### config.mk
export PLATFORM = ihp-sg13g2
export DESIGN_NAME = background_control_flat
export DESIGN_NICKNAME = d
export VERILOG_FILES = /design/src/rtl/background_control_pkg.sv /design/src/rtl/background_control_if.sv /design/src/rtl/background_control_pixel_select.sv /design/src/rtl/background_control.sv /design/src/flat_wrapper.sv
export SDC_FILE = /design/constraint.sdc
export NUM_CORES = 1
export LEC_CHECK = 0
export BUFFER_PORTS_ARGS = -buffer_cell sg13g2_buf_4
export CAP_MARGIN = 10
export CORE_UTILIZATION = 46
export DETAILED_ROUTE_END_ITERATION = 10
export HOLD_SLACK_MARGIN = 0.06
export PLACE_DENSITY_LB_ADDON = 0.15
export SYNTH_ARGS = -nofsm -noshare
export SYNTH_HDL_FRONTEND = slang
export SYNTH_HIERARCHICAL = 1
export SYNTH_SLANG_ARGS = --single-unit
### constraint.sdc
create_clock -name clk -period 2.4 [get_ports clk]
set_input_delay 0 -clock clk [delete_from_list [all_inputs] [get_ports clk]]
set_output_delay 0 -clock clk [all_outputs]
set_load 0.02 [all_outputs]
### src/rtl/background_control_pkg.sv
// Shared types and constants for the 4-layer tiled background renderer.
package bg_pkg;

  typedef enum logic [1:0] {IDLE, FETCH, DRAW} state_t;

  localparam int NUM_LAYERS      = 4;
  localparam int TILES_PER_LAYER = 4;
  localparam int PIX_PER_TILE    = 4;
  localparam int FETCH_CYCLES    = 32;
  localparam int DRAW_CYCLES     = 16;

  typedef logic [1:0] colour_t;
  localparam colour_t TRANSPARENT = 2'b00;

  // One bitplane row per tile; bit 3 is the leftmost pixel.
  typedef logic [PIX_PER_TILE-1:0] row_t;
  typedef row_t [TILES_PER_LAYER-1:0] layerRows_t;
  typedef layerRows_t [NUM_LAYERS-1:0] rowStore_t;
  typedef logic [NUM_LAYERS-1:0][3:0] panSet_t;

endpackage

### src/rtl/background_control_if.sv
// Memory-side bus of the background renderer: char map, tile rows and palette.
interface background_control_if;
  logic [3:0] charAddrOut;
  logic [3:0] charDataIn;
  logic [3:0] tileLowAddrOut;
  logic [3:0] tileHighAddrOut;
  logic [3:0] tileLowDataIn;
  logic [3:0] tileHighDataIn;
  logic [3:0] palAddrOut;
  logic [3:0] palDataIn;

  modport master (
    output charAddrOut, tileLowAddrOut, tileHighAddrOut, palAddrOut,
    input  charDataIn, tileLowDataIn, tileHighDataIn, palDataIn
  );

  modport slave (
    input  charAddrOut, tileLowAddrOut, tileHighAddrOut, palAddrOut,
    output charDataIn, tileLowDataIn, tileHighDataIn, palDataIn
  );
endinterface

### src/rtl/background_control_pixel_select.sv
// Combinational pixel resolver: per-layer pan wrap, bit select and layer priority.
module bg_pixel_select
  import bg_pkg::*;
(
  input  rowStore_t  lowRows,
  input  rowStore_t  highRows,
  input  logic [3:0] x,
  input  panSet_t    pans,
  output logic [3:0] palAddr
);

  logic [3:0] pos    [NUM_LAYERS];
  logic [1:0] bitSel [NUM_LAYERS];
  colour_t    col    [NUM_LAYERS];

  for (genvar l = 0; l < NUM_LAYERS; l++) begin : gLayer
    // 4-bit add wraps the scroll around the 16-pixel line.
    assign pos[l]    = x + pans[l];
    assign bitSel[l] = 2'd3 - pos[l][1:0];
    assign col[l]    = {highRows[l][pos[l][3:2]][bitSel[l]],
                        lowRows[l][pos[l][3:2]][bitSel[l]]};
  end

  // Walk from lowest to highest priority so layer 0 wins last.
  always_comb begin
    palAddr = '0;
    for (int l = NUM_LAYERS - 1; l >= 0; l--) begin
      if (col[l] != TRANSPARENT) palAddr = {2'(l), col[l]};
    end
  end

endmodule

### src/rtl/background_control.sv
// Per-scanline 4-layer tiled background renderer (FETCH then DRAW of 16 pixels).
// Define BG_PAN_EN to enable per-layer horizontal pan; otherwise pans are ignored.
module background_control
  import bg_pkg::*;
(
  input  logic                 clk,
  input  logic                 rst_n,
  input  logic                 lineStarting,
  input  logic [3:0]           layer0Pan,
  input  logic [3:0]           layer1Pan,
  input  logic [3:0]           layer2Pan,
  input  logic [3:0]           layer3Pan,
  background_control_if.master bus,
  output logic [3:0]           pixelOut
);

  state_t     state, nextState;
  logic [4:0] cnt, nextCnt;
  logic [3:0] tileIdx;
  logic [3:0] slot;
  logic [3:0] selAddr;
  rowStore_t  lowStore, highStore;
  panSet_t    pans;

  // Fetch slot s occupies cnt = 2s (char read) and 2s+1 (row read).
  assign slot = cnt[4:1];

  always_ff @(posedge clk) begin
    if (!rst_n) begin
      state <= IDLE;
      cnt   <= '0;
    end else begin
      state <= nextState;
      cnt   <= nextCnt;
    end
  end

  always_comb begin
    nextState = state;
    nextCnt   = cnt + 5'd1;
    if (lineStarting) begin
      nextState = FETCH;
      nextCnt   = '0;
    end else begin
      unique case (state)
        IDLE:  nextCnt = '0;
        FETCH: if (cnt == 5'(FETCH_CYCLES - 1)) begin
                 nextState = DRAW;
                 nextCnt   = '0;
               end
        DRAW:  if (cnt == 5'(DRAW_CYCLES - 1)) begin
                 nextState = IDLE;
                 nextCnt   = '0;
               end
        default: begin
                 nextState = IDLE;
                 nextCnt   = '0;
               end
      endcase
    end
  end

  always_comb begin
    bus.charAddrOut     = '0;
    bus.tileLowAddrOut  = '0;
    bus.tileHighAddrOut = '0;
    bus.palAddrOut      = '0;
    if (state == FETCH) begin
      if (!cnt[0]) bus.charAddrOut = slot;
      else begin
        bus.tileLowAddrOut  = tileIdx;
        bus.tileHighAddrOut = tileIdx;
      end
    end else if (state == DRAW) begin
      bus.palAddrOut = selAddr;
    end
  end

  // ---- fetch capture and output pixel register ----
  always_ff @(posedge clk) begin
    if (!rst_n) begin
      pixelOut  <= '0;
      tileIdx   <= '0;
      lowStore  <= '0;
      highStore <= '0;
    end else begin
      pixelOut <= (state == DRAW && !lineStarting) ? bus.palDataIn : 4'd0;
      if (state == FETCH) begin
        if (!cnt[0]) tileIdx <= bus.charDataIn;
        else begin
          lowStore[slot[3:2]][slot[1:0]]  <= bus.tileLowDataIn;
          highStore[slot[3:2]][slot[1:0]] <= bus.tileHighDataIn;
        end
      end
    end
  end

`ifdef BG_PAN_EN
  always_ff @(posedge clk) begin
    if (!rst_n)            pans <= '0;
    else if (lineStarting) pans <= {layer3Pan, layer2Pan, layer1Pan, layer0Pan};
  end
`else
  logic unusedPans;
  assign unusedPans = ^{layer3Pan, layer2Pan, layer1Pan, layer0Pan};
  assign pans       = '0;
`endif

  bg_pixel_select uSelect (
    .lowRows  (lowStore),
    .highRows (highStore),
    .x        (cnt[3:0]),
    .pans     (pans),
    .palAddr  (selAddr)
  );

endmodule

### src/flat_wrapper.sv
// flat-port wrapper written by rule: the top's interface ports become plain ports
module background_control_flat import bg_pkg::*;
  (clk, rst_n, lineStarting, layer0Pan, layer1Pan, layer2Pan, layer3Pan, pixelOut, bus_charAddrOut, bus_tileLowAddrOut, bus_tileHighAddrOut, bus_palAddrOut, bus_charDataIn, bus_tileLowDataIn, bus_tileHighDataIn, bus_palDataIn);
  background_control_if bus_i ();
  input  logic clk;
  input  logic rst_n;
  input  logic lineStarting;
  input  logic [3:0] layer0Pan;
  input  logic [3:0] layer1Pan;
  input  logic [3:0] layer2Pan;
  input  logic [3:0] layer3Pan;
  output logic [3:0] pixelOut;
  output wire logic [$bits(bus_i.charAddrOut)-1:0] bus_charAddrOut;
  output wire logic [$bits(bus_i.tileLowAddrOut)-1:0] bus_tileLowAddrOut;
  output wire logic [$bits(bus_i.tileHighAddrOut)-1:0] bus_tileHighAddrOut;
  output wire logic [$bits(bus_i.palAddrOut)-1:0] bus_palAddrOut;
  input wire logic [$bits(bus_i.charDataIn)-1:0] bus_charDataIn;
  input wire logic [$bits(bus_i.tileLowDataIn)-1:0] bus_tileLowDataIn;
  input wire logic [$bits(bus_i.tileHighDataIn)-1:0] bus_tileHighDataIn;
  input wire logic [$bits(bus_i.palDataIn)-1:0] bus_palDataIn;
  assign bus_charAddrOut = bus_i.charAddrOut;
  assign bus_tileLowAddrOut = bus_i.tileLowAddrOut;
  assign bus_tileHighAddrOut = bus_i.tileHighAddrOut;
  assign bus_palAddrOut = bus_i.palAddrOut;
  assign bus_i.charDataIn = bus_charDataIn;
  assign bus_i.tileLowDataIn = bus_tileLowDataIn;
  assign bus_i.tileHighDataIn = bus_tileHighDataIn;
  assign bus_i.palDataIn = bus_palDataIn;
  background_control u_core (.clk(clk), .rst_n(rst_n), .lineStarting(lineStarting), .layer0Pan(layer0Pan), .layer1Pan(layer1Pan), .layer2Pan(layer2Pan), .layer3Pan(layer3Pan), .bus(bus_i), .pixelOut(pixelOut));
endmodule
## Yosys cells after proc, flatten, opt, wreduce, memory -nomap -nowiden

Cells that the tools add are included.

- $add $sub $neg: 2
- Order comparisons: 6
- Equal/unequal tests: 9
- Multiplexer cells: 55
- Bitwise logic cells: 3
- Reductions and logical operators: 15

Operator list:

| kind | number |
|---|---|
| $bwmux W64 | 2 |
| $mux W4 | 19 |
| $bmux W4 S2 | 8 |
| $demux W16 S2 | 1 |
| $bmux W1 S2 | 8 |
| $mux W16 | 1 |
| $lt A2 B3 Y1 const B | 4 |
| $mux W5 | 2 |
| $pmux W5 S2 | 1 |
| $mux W1 | 9 |
| $demux W4 S2 | 1 |
| $reduce_bool A2 Y1 | 4 |
| $ne A3 B2 Y1 const B | 2 |
| $pmux W2 S3 | 1 |
| $reduce_and A2 Y1 | 3 |
| $reduce_and A3 Y1 | 2 |
| $add A5 B1 Y5 const B | 1 |
| $eq A5 B4 Y1 const B | 1 |
| $eq A5 B5 Y1 const B | 1 |
| $ge A2 B1 Y1 const B | 2 |
| $mux W2 | 2 |
| $ne A2 B1 Y1 const B | 2 |
| $logic_and A1 B1 Y1 | 3 |
| $not A1 Y1 | 3 |
| 7 further kinds | 7 |

- Bits in registers: 143
- Bits of input ports: 35
- Output and inout bits: 20
- Logic and storage cells: 127

## Logic depth before layout (Yosys ltp)

Gate-level depths: netlist (run 1).

- Depth in word-level cells: 11
- Gate-level depth with buffers: 13
- Mapped depth without buffers: 10

## Hierarchy

Netlist (run 1), hierarchy kept.

Modules (own cells, without submodules):

| module | times used | cells an instance | area an instance (µm²) | seq. area each (µm²) |
|---|---|---|---|---|
| background_control | 1 | 554 | 12093.0 | 7005.4 |
| bg_pixel_select | 1 | 284 | 3563.2 | 0.0 |

## Least setup slack after synthesis (run 1)

Ideal clock, no wire load.

- Path type: reg2out
- Start point: register u_core.cnt[1]
- End point: output port bus_palAddrOut[2]
- Data arrival time: 1917 ps
- Data required time: 2400 ps
- Setup slack: 483 ps
- Cell stages (with the launch flop): 11
- Buffers on the path: 1
- Path through: dfrbpq_1 buf_16 xor2_1 xor2_1 mux4_1 mux2_1 nor2_1 o21ai_1 o21ai_1 and3_1 and2_1

- Cells in the longest elaborated chain, start to end: 10
- Elaborated cells on any way between the ends: 27
- Classes of those cells: add/sub (1); mux (22); reduce/logical (4)

Ends and longest elaborated chain:

| item | RTL line | RTL |
|---|---|---|
| start, declared | background_control.sv:18 | `logic [4:0] cnt, nextCnt;` |
| start signal, assigned | background_control.sv:34 | `cnt <= nextCnt;` |
| $sub A2 B2 Y2 * | background_control_pixel_select.sv:19 | `assign bitSel[l] = 2'd3 - pos[l][1:0];` |
| $bmux W1 S2, on equally long branches | background_control_pixel_select.sv:21, background_control_pixel_select.sv:20 |  |
| $mux W1, on equally long branches | background_control_pixel_select.sv:21, background_control_pixel_select.sv:20 |  |
| $reduce_bool A2 Y1 | background_control_pixel_select.sv:28 | `if (col[l] != TRANSPARENT) palAddr = {2'(l), col[l]};` |
| $mux W4 (3 in series) | background_control_pixel_select.sv:28 |  |
| $mux W4 * | background_control_pixel_select.sv:28 |  |
| net u_core.selAddr[2] | background_control.sv:21 | `logic [3:0] selAddr;` |
| $mux W4 * | background_control.sv:74 | `end else if (state == DRAW) begin` |
| $mux W4 * | background_control.sv:68 | `if (state == FETCH) begin` |
| end, declared | flat_wrapper.sv:16 | `output wire logic [$bits(bus_i.palAddrOut)-1:0] bus_palAddrOut;` |

Mark *: on every way through the listed nets, which the timed path passes. The rest lies on a longest branch. The select of a mux whose other input is x is not followed.

## Final worst setup path (run 1)

- Start point: register u_core.cnt[3]
- End point: output port bus_palAddrOut[2]

- Cells in the longest elaborated chain, start to end: 11
- Elaborated cells on any way between the ends: 42
- Classes of those cells: mux (38); reduce/logical (4)

Ends and longest elaborated chain:

| item | RTL line |
|---|---|
| $bmux W4 S2, on equally long branches | background_control_pixel_select.sv:21, background_control_pixel_select.sv:20 |
| $mux W4, on equally long branches | background_control_pixel_select.sv:21, background_control_pixel_select.sv:20 |
| $bmux W1 S2, on equally long branches | background_control_pixel_select.sv:21, background_control_pixel_select.sv:20 |
| $mux W1, on equally long branches | background_control_pixel_select.sv:21, background_control_pixel_select.sv:20 |
| $reduce_bool A2 Y1 | background_control_pixel_select.sv:28 |
| $mux W4 (3 in series) | background_control_pixel_select.sv:28 |
| $mux W4 * | background_control_pixel_select.sv:28 |
| net u_core.selAddr[2] | background_control.sv:21 |
| $mux W4 * | background_control.sv:74 |
| $mux W4 * | background_control.sv:68 |

Marked as above.

==> results of run 1 <==
==> stage by stage <==
stage,area [µm²],std cells,power (mW)
3_5_place_dp,17300,1064,3.59
6_report,19400,1170,6.48
2_1_floorplan,17000,1027,3.52
4_1_cts,19300,1155,6.49
3_3_place_gp,17300,1064,3.59
5_1_grt,19400,1170,6.66
==> flip-flops by register name, summed over array words and instances, names as in the netlist <==
name and cells:
u_core/highStore 64, u_core/lowStore 64, u_core/cnt 5, u_core/pixelOut 4
u_core/tileIdx 4, u_core/state 2
==> Yosys cell counts (4+ instances only) <==
cell type	number	area share, %
and3_1	5	0.41
inv_1	46	1.6
mux4_1	25	6.1
buf_1	20	0.93
buf_4	20	1.9
mux2_2	6	0.76
a21oi_1	24	1.4
buf_8	5	0.75
buf_2	31	1.8
or2_1	4	0.23
dfrbpq_1	143	45
a21o_1	9	0.73
xor2_1	13	1.2
and2_1	161	9.3
nand4_1	15	1.0
nand3_1	15	0.87
a22oi_1	7	0.49
o21ai_1	25	1.4
nor2_1	27	1.3
a221oi_1	5	0.46
nor3_1	7	0.41
xnor2_1	20	1.9
nor4_1	4	0.28
nor2b_1	11	0.64
and4_1	8	0.74
mux2_1	138	16
nand2_1	25	1.2
nand2b_1	6	0.35
==> cells by family (layout without fill, tap and decap cells) <==
group	after synthesis	after routing	share of synthesized area, %
compound gates	70	70	4.52
xor+xnor	33	33	3.06
buf+inv	123	266	7.22
flops	143	143	44.7
mux	169	169	22.8
other cells	2	191	0.0927
simple gates	298	298	17.5
==> cell type report <==
class	instances	area share (%)
inverters	46	1.32
flip-flops and latches	143	36.0
multi-input cells	570	38.6
clock inverters	15	0.420
tie cells	191	7.13
clock buffers	49	7.74
repair buffers	156	8.74
==> what timing repair did <==
action | in CTS | in global routing
pin swaps | 3 | 6
setup buffers | 6 | 15
hold buffers | 21 | 0
hold endpoints to repair | 27 | 0
endpoints found under the setup margin | 2 | 4
gates resized for setup | 0 | 7
==> power by group <==
group	total, mW	switching, mW	internal (mW)
Sequential	3.24	0.00341	3.24
Clock	2.87	0.872	1.99
Combinational	0.369	0.197	0.172
Total	6.48	1.07	5.40
==> cells in the final DEF (no fill, tap or decap), types with 11 or more instances in the layout <==
master / synthesis / routed
a21oi_1: 24 / 24
and2_1: 161 / 161
buf_1: 20 / 83
buf_16: 1 / 16
buf_4: 20 / 41
buf_8: 5 / 37
dfrbpq_1: 143 / 143
dlygate4sd3_1: 0 / 21
inv_1: 46 / 60
mux2_1: 138 / 138
mux4_1: 25 / 25
nand2_1: 25 / 24
nand3_1: 15 / 15
nand4_1: 15 / 15
nor2_1: 27 / 27
nor2b_1: 11 / 11
o21ai_1: 25 / 25
tiehi: 1 / 143
tielo: 1 / 48
xnor2_1: 20 / 20
xor2_1: 13 / 13
==> tightest hold or removal path, stage by stage <==
cell and delay (ns):
buf_4 0.06, and2_1 0.08, buf_1 0.17, mux2_1 0.15
==> final timing paths <==
kind,startpoint,endpoint,cells past startpoint,slack [ns]
worst max-delay path,u_core/cnt[3],bus_palAddrOut[2],10,0.20
worst min register to register,u_core/tileIdx[0],u_core/tileIdx[0],2,0.31
worst max register to register,u_core/cnt[0],u_core/highStore[2],5,0.70
worst min-delay path,bus_tileLowDataIn[0],u_core/lowStore[24],4,0.12
==> metal layers <==
| metal | vias up | share of wire, % |
|---|---|---|
| Metal1 | 3446 | - |
| Metal2 | 2754 | 55 |
| Metal3 | 71 | 44 |
| Metal4 | 0 | 1.2 |
| Metal5 | - | 0 |
==> results.toml, run 1 <==
[final_layout]
final_nets = 1192
regArea_mm2 = 0.00701
antenna_cells = 0
multi_input_area_mm2 = 0.00751
drive_gt1_share_pct = 9.66
area_growth_pct = 24.2
final_core_util_pct = 58.3
fillCellCount = 1757

[sta]
tightest_slew_ns = 0.481
relSlewSlack_pct = 80.8
setup_viol = 0
post-route-min-period_ns = 2.20
hold_viol = 0
drv_slew = 0
clock.fmax_ghz = 0.454
fanout_violations = 1
fin_setup_tns_ns = 0
finalCritPeriodShare_pct = 91.9
finalClockSkew_ns = 0.00427
holdWs_ns = 0.118
rsz0062_at_grt = "yes"
fin_ws_ns = 0.195

[routing]
routed_wl_um = 28800
drtIter0Drc = 243
route.metal4.wl_um = 331
metal3_length_um = 12700
viasPerCell = 5.36
dr.pass1.iters = 4
ant_nets = 0
vias = 6271
wl_metal2_um = 15800
drc = 0
wire_per_inst_um = 24.6

[global_route]
grt_pass1_wl_um = 44500
grt_max_degree = 17
gr-usage-all-layers_pct = 8.08
antenna_found_initial = 0
grt_pass1_vias = 6579
grt_util_metal3_pct = 13.0
top_usage_layer = "Metal2"
grt.overflow.total = 0
metal2_usage_pct = 20.0
use_metal4_pct = 0

[job]
cap_violations = 0

[clock_network]
clock_sinks = 143
cts_made_buffers = 49
root_buffer = "buf_8"
clk_latency_ns = 0.37
cts_tree = "done"
clk_path_buf_depth = 3
htreeDepth = 5
path_clk_slew_ns = 0.03

[die]
ios = 55
start_util_pct = 46.9
tap_cells = 0
dieArea_mm2 = 0.0482
core_area_mm2 = 0.0334
rows = 48
die_w_um = 219
die_h_um = 219

[setup_path]
critPathRequiredTime_ns = 2.40
cp_max_fo = 7
worstSetupStartpointType = "flop"
critPathBufInv = 2
crit_chain = "xnor2_1 > xnor2_1 > buf_4 > mux2_2 > a221oi_1 > a22oi_1 > o21ai_1 > and3_1 > and2_1 > buf_4"
critical_path_class = "flop to output port"
critPathSlowestCell = "dfrbpq_1"
critical-path-top-delay-family = "compound AO/OA/AOI/OAI gates"
cp.arrival_ns = 2.20
slowest_delay_ns = 0.26
crit_path_end_kind = "output port"

[placement]
io_buffer_count = 38
place_ws_ns = 0.361
place.detailed.hpwl_um = 20800
gp_congestion = 0.515

[worst_hold_path]
hold_class = "primary input to flop"

[synth]
syn-instance-count = 838
ys_ff_latch = 143
yosysSeqAreaShare_pct = 44.7
synthFlopType = "dfrbpq_1"
yosysWarnings = 5
netlist_area_mm2 = 0.0157
ys_types = 36
avgSynthCellArea_um2 = 18.7

[power]
power_density_mw_per_mm2 = 333
vdd_drop_max_v = 0.0105
leakage_nw = 995

[run_status]
status = "finished, violations left"
violations = "fanout limit"
No activity file was read; power rests on OpenSTA's default activity.
==> run 2, diff against run 1 <==
--- a/config.mk
+++ b/config.mk
@@ -5,7 +5,7 @@
 export SDC_FILE = /design/constraint.sdc
 export NUM_CORES = 1
 export LEC_CHECK = 0
-export BUFFER_PORTS_ARGS = -buffer_cell sg13g2_buf_4
+export BUFFER_PORTS_ARGS = -buffer_cell sg13g2_buf_2
 export CAP_MARGIN = 10
 export CORE_UTILIZATION = 46
 export DETAILED_ROUTE_END_ITERATION = 10
==> run 2 against run 1 <==
Final cell count is 0.51% lower. Critical path depth is 2 higher. Routed wire length is 1.4% lower. Setup slack worse by 0.0097 ns. Core utilization is 0.78 points lower. The run still ends with fanout limit unresolved. Clock skew is 0.00079 ns higher. Sequential power hardly changed. Combinational power is 2% lower. Non-clock buffer count is 6 lower. Largest power group unchanged. Global-route usage hardly changed. First-iteration DRC count is 4.1% higher. Highest routed layer unchanged. Design area is 1.3% lower.
==> results.toml, run 2 (same netlist as run 1, synthesis figures left out) <==
[final_layout]
multi_input_area_mm2 = 0.00751
antenna_cells = 0
final_cell_mix = "and2_1, tiehi, dfrbpq_1, mux2_1, buf_1"
top_regs = "u_core/highStore (64), u_core/lowStore (64), u_core/cnt (5)"
final_core_util_pct = 57.5
final_nets = 1186
design_area_mm2 = 0.0192
drive_gt1_share_pct = 10.2
area_growth_pct = 22.5
fin_cells = 1164
regArea_mm2 = 0.00701
fillCellCount = 1796
final_common_cell = "and2_1"

[setup_path]
ff2ff_path_depth = 5
cpMostUsedCell = "o21ai_1"
critical-path-top-delay-family = "compound AO/OA/AOI/OAI gates"
crit_path_end_kind = "output port"
cp.arrival_ns = 2.21
cp.depth = 12
critPathLaunch = "u_core/cnt[2]"
r2r_start = "u_core/cnt[0]"
cp-endpoint = "bus_palAddrOut[2]"
reg2reg_to = "u_core/lowStore[19]"
critical_path_class = "flop to output port"
cp_max_fo = 7
critPathSlowestCell = "dfrbpq_2"
crit_chain = "xor2_1 > o21ai_1 > nand2_2 > mux2_2 > a221oi_1 > o21ai_1 > buf_8 > o21ai_1 > o21ai_1 > and3_1 > and2_1 > buf_2"
worstSetupStartpointType = "flop"
critPathBufInv = 2
critPathRequiredTime_ns = 2.40
reg2reg_slack_ns = 0.41
slowest_delay_ns = 0.23

[power]
switching_share_pct = 16.6
total_power_mw = 6.47
p_int_mw = 5.40
power_frac_comb_pct = 5.6
p_clk_share_pct = 44.3
p_switching_mw = 1.07
power_density_mw_per_mm2 = 337
seq_power_share_pct = 50.1
leakage_nw = 999
vdd_drop_max_v = 0.00940

[global_route]
grt_pass1_vias = 6641
grt.overflow.total = 0
grt_max_degree = 17
gr-usage-all-layers_pct = 8.06
grt_pass1_wl_um = 44300
antenna_found_initial = 0

[routing]
drc = 0
viasPerCell = 5.38
wire_per_inst_um = 24.4
drtIter0Drc = 253
dr.pass1.iters = 4
ant_nets = 0
wl_metal2_um = 14900
vias = 6266
routed_wl_um = 28400
route.metal4.wl_um = 673
metal3_length_um = 12800

[die]
start_util_pct = 46.9
rows = 48
die_h_um = 219
tap_cells = 0
die_w_um = 219
ios = 55
core_area_mm2 = 0.0334
dieArea_mm2 = 0.0482

[clock_network]
clock_sinks = 143
path_clk_slew_ns = 0.03
clk_path_buf_depth = 3
clk_latency_ns = 0.38
htreeDepth = 5
cts_tree = "done"
cts_made_buffers = 49
root_buffer = "buf_8"

[placement]
gp_congestion = 0.513
place.detailed.hpwl_um = 20200
dp_cells = 1066
place_ws_ns = 0.316
place_area_mm2 = 0.0171
io_buffer_count = 38

[run_status]
status = "finished, violations left"
violations = "fanout limit"

[job]
cap_violations = 0

[sta]
fin_setup_tns_ns = 0
holdWs_ns = 0.103
setup_viol = 0
hold_viol = 0
relSlewSlack_pct = 64.5
tightest_slew_ns = 0.891
post-route-min-period_ns = 2.21
rsz0062_at_grt = "no"
finalCritPeriodShare_pct = 92.3
drv_slew = 0
finalClockSkew_ns = 0.00506
clock.fmax_ghz = 0.452
fanout_violations = 1
fin_ws_ns = 0.185

[worst_hold_path]
hold_class = "primary input to flop"
[run 2: power groups by stage]
stage / sequential [mW] / combinational (mW) / clock (mW)
after floorplan: 3.27 / 0.252 / 0
after global placement: 3.27 / 0.316 / 0
after detailed placement: 3.27 / 0.318 / 0
after CTS: 3.24 / 0.341 / 2.90
after global routing: 3.24 / 0.395 / 3.03
final: 3.24 / 0.360 / 2.87
[run 2: per-layer routing]
| metal | vias to the layer above | global-route usage, % | part of all wire (%) |
|---|---|---|---|
| Metal1 | 3427 | - | - |
| Metal2 | 2750 | 19.2 | 53 |
| Metal3 | 89 | 13.3 | 45 |
| Metal4 | 0 | 0.338 | 2.4 |
| Metal5 | - | 0 | 0 |
[run 2: worst reg2reg max path, stage by stage (launching register included)]
cell and delay (ns):
dfrbpq_1 0.28, buf_2 0.16, buf_1 0.21, and2_1 0.20, nand4_1 0.74, mux2_1 0.28
[run 2: cell type report]
cell class	count	share of cell area, %
clock buffers	49	7.84
clock inverters	15	0.426
inverters	46	1.31
multi-input cells	570	39.2
flip-flops and latches	143	36.5
tie cells	191	7.23
repair buffers	150	7.47
[run 2: worst min path at each step]
stage,from,cells after the start,slack (ns),to
2_1_floorplan,bus_palDataIn[0],1,0.09,u_core/pixelOut[0]
3_3_place_gp,bus_palDataIn[1],2,0.15,u_core/pixelOut[1]
3_5_place_dp,bus_palDataIn[3],2,0.15,u_core/pixelOut[3]
4_1_cts,bus_tileLowDataIn[2],4,0.09,u_core/lowStore[46]
5_1_grt,bus_tileLowDataIn[2],4,0.10,u_core/lowStore[6]
6_report,bus_tileLowDataIn[2],4,0.10,u_core/lowStore[38]
[run 2: timing repair]
| action | in CTS | in global routing |
|---|---|---|
| gates resized for setup | 1 | 8 |
| endpoints found under the hold margin | 20 | 0 |
| cloned | 0 | 0 |
| setup endpoints to repair | 4 | 4 |
| pin swaps | 6 | 5 |
| hold buffers | 17 | 0 |
| setup buffers | 11 | 6 |
==> run 3, diff against run 2 <==
--- a/config.mk
+++ b/config.mk
@@ -13,5 +13,4 @@
 export PLACE_DENSITY_LB_ADDON = 0.15
 export SYNTH_ARGS = -nofsm -noshare
 export SYNTH_HDL_FRONTEND = slang
-export SYNTH_HIERARCHICAL = 1
 export SYNTH_SLANG_ARGS = --single-unit
==> constraint.sdc (replaced) <==
create_clock -name clk -period 2.81 [get_ports clk]
set_input_delay 0 -clock clk [delete_from_list [all_inputs] [get_ports clk]]
set_output_delay 0 -clock clk [all_outputs]
set_load 0.02 [all_outputs]
==> run 3 against run 2 <==
The flow still finishes with violations (fanout limit). Die area decreased by 11%. Clock skew about the same. Combinational power down 68%. Worst hold slack worse by 0.00055 ns. Non-clock buffer count down 35. Largest power group unchanged. Critical endpoint is now bus_palAddrOut[3]. Largest cell class is now flip-flops and latches. Clock-buffer cell count stayed put. Global-route usage is 0.081 points lower. Power is 18% lower. Via count fell by 21%. Core utilization shrank 0.59 points. First-iteration DRC count is 13% lower. Highest routed layer is now Metal5.
==> results.toml, run 3 <==
[global_route]
gr-usage-all-layers_pct = 7.98
grt_pass1_wl_um = 38600
grt_max_degree = 17
grt_pass1_vias = 5629
antenna_found_initial = 0
grt.overflow.total = 0

[setup_path]
critical_path_class = "flop to output port"
reg2reg_to = "u_core.state[0]"
critPathLaunch = "u_core.cnt[3]"
cpMostUsedCell = "buf_1"
crit_chain = "buf_1 > buf_1 > buf_1 > mux4_1 > mux4_1 > or3_1 > nand2b_1 > a21oi_1 > buf_2"
cp.arrival_ns = 2.28
worstSetupStartpointType = "flop"
cp_max_fo = 8
critPathSlowestCell = "buf_1"
critPathRequiredTime_ns = 2.81
crit_path_end_kind = "output port"
reg2reg_slack_ns = 0.94
ff2ff_path_depth = 8
slowest_delay_ns = 0.29
cp-endpoint = "bus_palAddrOut[3]"
r2r_start = "u_core.cnt[2]"

[die]
core_area_mm2 = 0.0291
die_w_um = 207
die_h_um = 207
tap_cells = 0
ios = 55
dieArea_mm2 = 0.0428
rows = 45
start_util_pct = 46.6

[final_layout]
antenna_cells = 0
final_common_cell = "and2_1"
regArea_mm2 = 0.00701
area_growth_pct = 22.1
final_cell_mix = "and2_1, dfrbpq_1, tiehi, mux2_1, buf_1"
drive_gt1_share_pct = 10.9
top_regs = "u_core.highStore (64), u_core.lowStore (64), u_core.cnt (5)"
fin_cells = 868
fillCellCount = 1501
multi_input_area_mm2 = 0.00582
final_core_util_pct = 56.9
final_nets = 890

[synth]
yosysSeqAreaShare_pct = 51.5
synthSimpleGateAreaFrac_pct = 13.6
yosysTopAreaCell = "dfrbpq_1"
yosysWarnings = 1
synth_common_cells = "and2_1, dfrbpq_1, mux2_1, buf_1, mux4_1"
synth_most_common_cell = "and2_1"
ys_top_cells_by_area = "dfrbpq_1, mux2_1, and2_1"
syn-instance-count = 615
synth_xor_area_share_pct = 0.214
synth_comb_area_leader = "multiplexers"
synth_top_area_share_pct = 51.5
synthFlopType = "dfrbpq_1"
ys_ff_latch = 143
synth-compound-area-share_pct = 1.92
ys_types = 29
netlist_area_mm2 = 0.0136
avgSynthCellArea_um2 = 22.1
synth_mux_area_share_pct = 27.2

[power]
power_density_mw_per_mm2 = 322
vdd_drop_max_v = 0.00399
leakage_nw = 892

[run_status]
status = "finished, violations left"
violations = "fanout limit"

[placement]
dp_cells = 782
io_buffer_count = 38
place.detailed.hpwl_um = 17300
gp_congestion = 0.472

[clock_network]
cts.repair.resized = 0
cts_tree = "done"
clk_path_buf_depth = 3
htreeDepth = 5
clk_latency_ns = 0.37
path_clk_slew_ns = 0.03
cts_made_buffers = 49
root_buffer = "buf_8"
clock_sinks = 143

[routing]
drc = 0
drtIter0Drc = 219
viasPerCell = 5.67
routed_wl_um = 24400
route.metal4.wl_um = 622
vias = 4923
ant_nets = 0
highest_layer = "Metal5"
dr.pass1.iters = 4
wl_metal2_um = 12500
wire_per_inst_um = 28.1
metal3_length_um = 11200

[sta]
setup_viol = 0
finalClockSkew_ns = 0.00546
hold_viol = 0
fin_setup_tns_ns = 0
holdWs_ns = 0.103
rsz0062_at_grt = "no"
post-route-min-period_ns = 2.28
relSlewSlack_pct = 75.2
drv_slew = 0
tightest_slew_ns = 0.621
finalCritPeriodShare_pct = 81.2
fanout_violations = 1
clock.fmax_ghz = 0.438

[job]
cap_violations = 0

[worst_hold_path]
hold_class = "primary input to flop"
## run 3: cell count changes after synthesis, moves of 11 or more
cell | before | now
and2_1 | 161 | 150
a21oi_1 | 24 | 9
nand3_1 | 15 | 1
xor2_1 | 13 | 1
nand4_1 | 15 | 1
nand2_1 | 25 | 8
o21ai_1 | 25 | 4
buf_1 | 20 | 39
buf_2 | 31 | 7
inv_1 | 46 | 5
xnor2_1 | 20 | 1
## run 3: per-layer routing
metal	up-vias	global-route usage, %
Metal5	-	0
Metal2	2224	18.9
Metal4	6	0.271
Metal3	88	13.3
Metal1	2605	-
## run 3: worst min-delay path by stage
stage,from,to,slack [ns],depth (start not counted)
after CTS,bus_tileLowDataIn[1],u_core.lowStore[37],0.08,4
after detailed placement,bus_palDataIn[0],u_core.pixelOut[0],0.15,2
final,bus_tileLowDataIn[1],u_core.lowStore[37],0.10,4
after global routing,bus_tileLowDataIn[1],u_core.lowStore[45],0.09,4
after global placement,bus_palDataIn[2],u_core.pixelOut[2],0.15,2
after floorplan,bus_palDataIn[0],u_core.pixelOut[0],0.09,1
## run 3: report_power, final
part	total (mW)	switching (mW)	internal, mW
Combinational	0.116	0.0749	0.0405
Sequential	2.77	0.00196	2.77
Clock	2.45	0.751	1.70
Total	5.34	0.828	4.51
## run 3: kinds of logic after synthesis
kind of cell / Yosys count
AO/OA/AOI/OAI: 26
XOR/XNOR: 2
buffers and inverters: 73
flip-flops: 143
multiplexers: 166
other: 1
AND/OR/NAND/NOR: 204
## run 3: what timing repair did
item                                   CTS  global route
hold buffers                            22             0
setup endpoints to repair                0             0
endpoints found under the hold margin   57             0
setup buffers                            0             0
## run 3: critical path, delay by kind of cell, from the launching register on
family / cells / cell delay [ns]
flops: 1 / 0.23
buf+inv: 4 / 0.89
simple gates: 2 / 0.26
compound gates: 1 / 0.13
mux: 2 / 0.40
## run 3: per-stage QoR
stage	cell area (µm²)	setup WS, ns	power [mW]
finish	16600	0.527	5.34
global route	16600	0.341	5.47
CTS	16600	0.497	5.35
detailed placement	14600	0.893	2.89
global placement	14600	0.894	2.88
floorplan	14600	1.62	2.85
## run 3: final cells by class
class | count | share of cell area, %
sequential | 143 | 42.2
timing repair buffer | 115 | 6.69
tie | 143 | 6.26
inverter | 5 | 0.164
clock inverter | 15 | 0.492
clock buffer | 49 | 9.07
multi-input combinational | 398 | 35.1
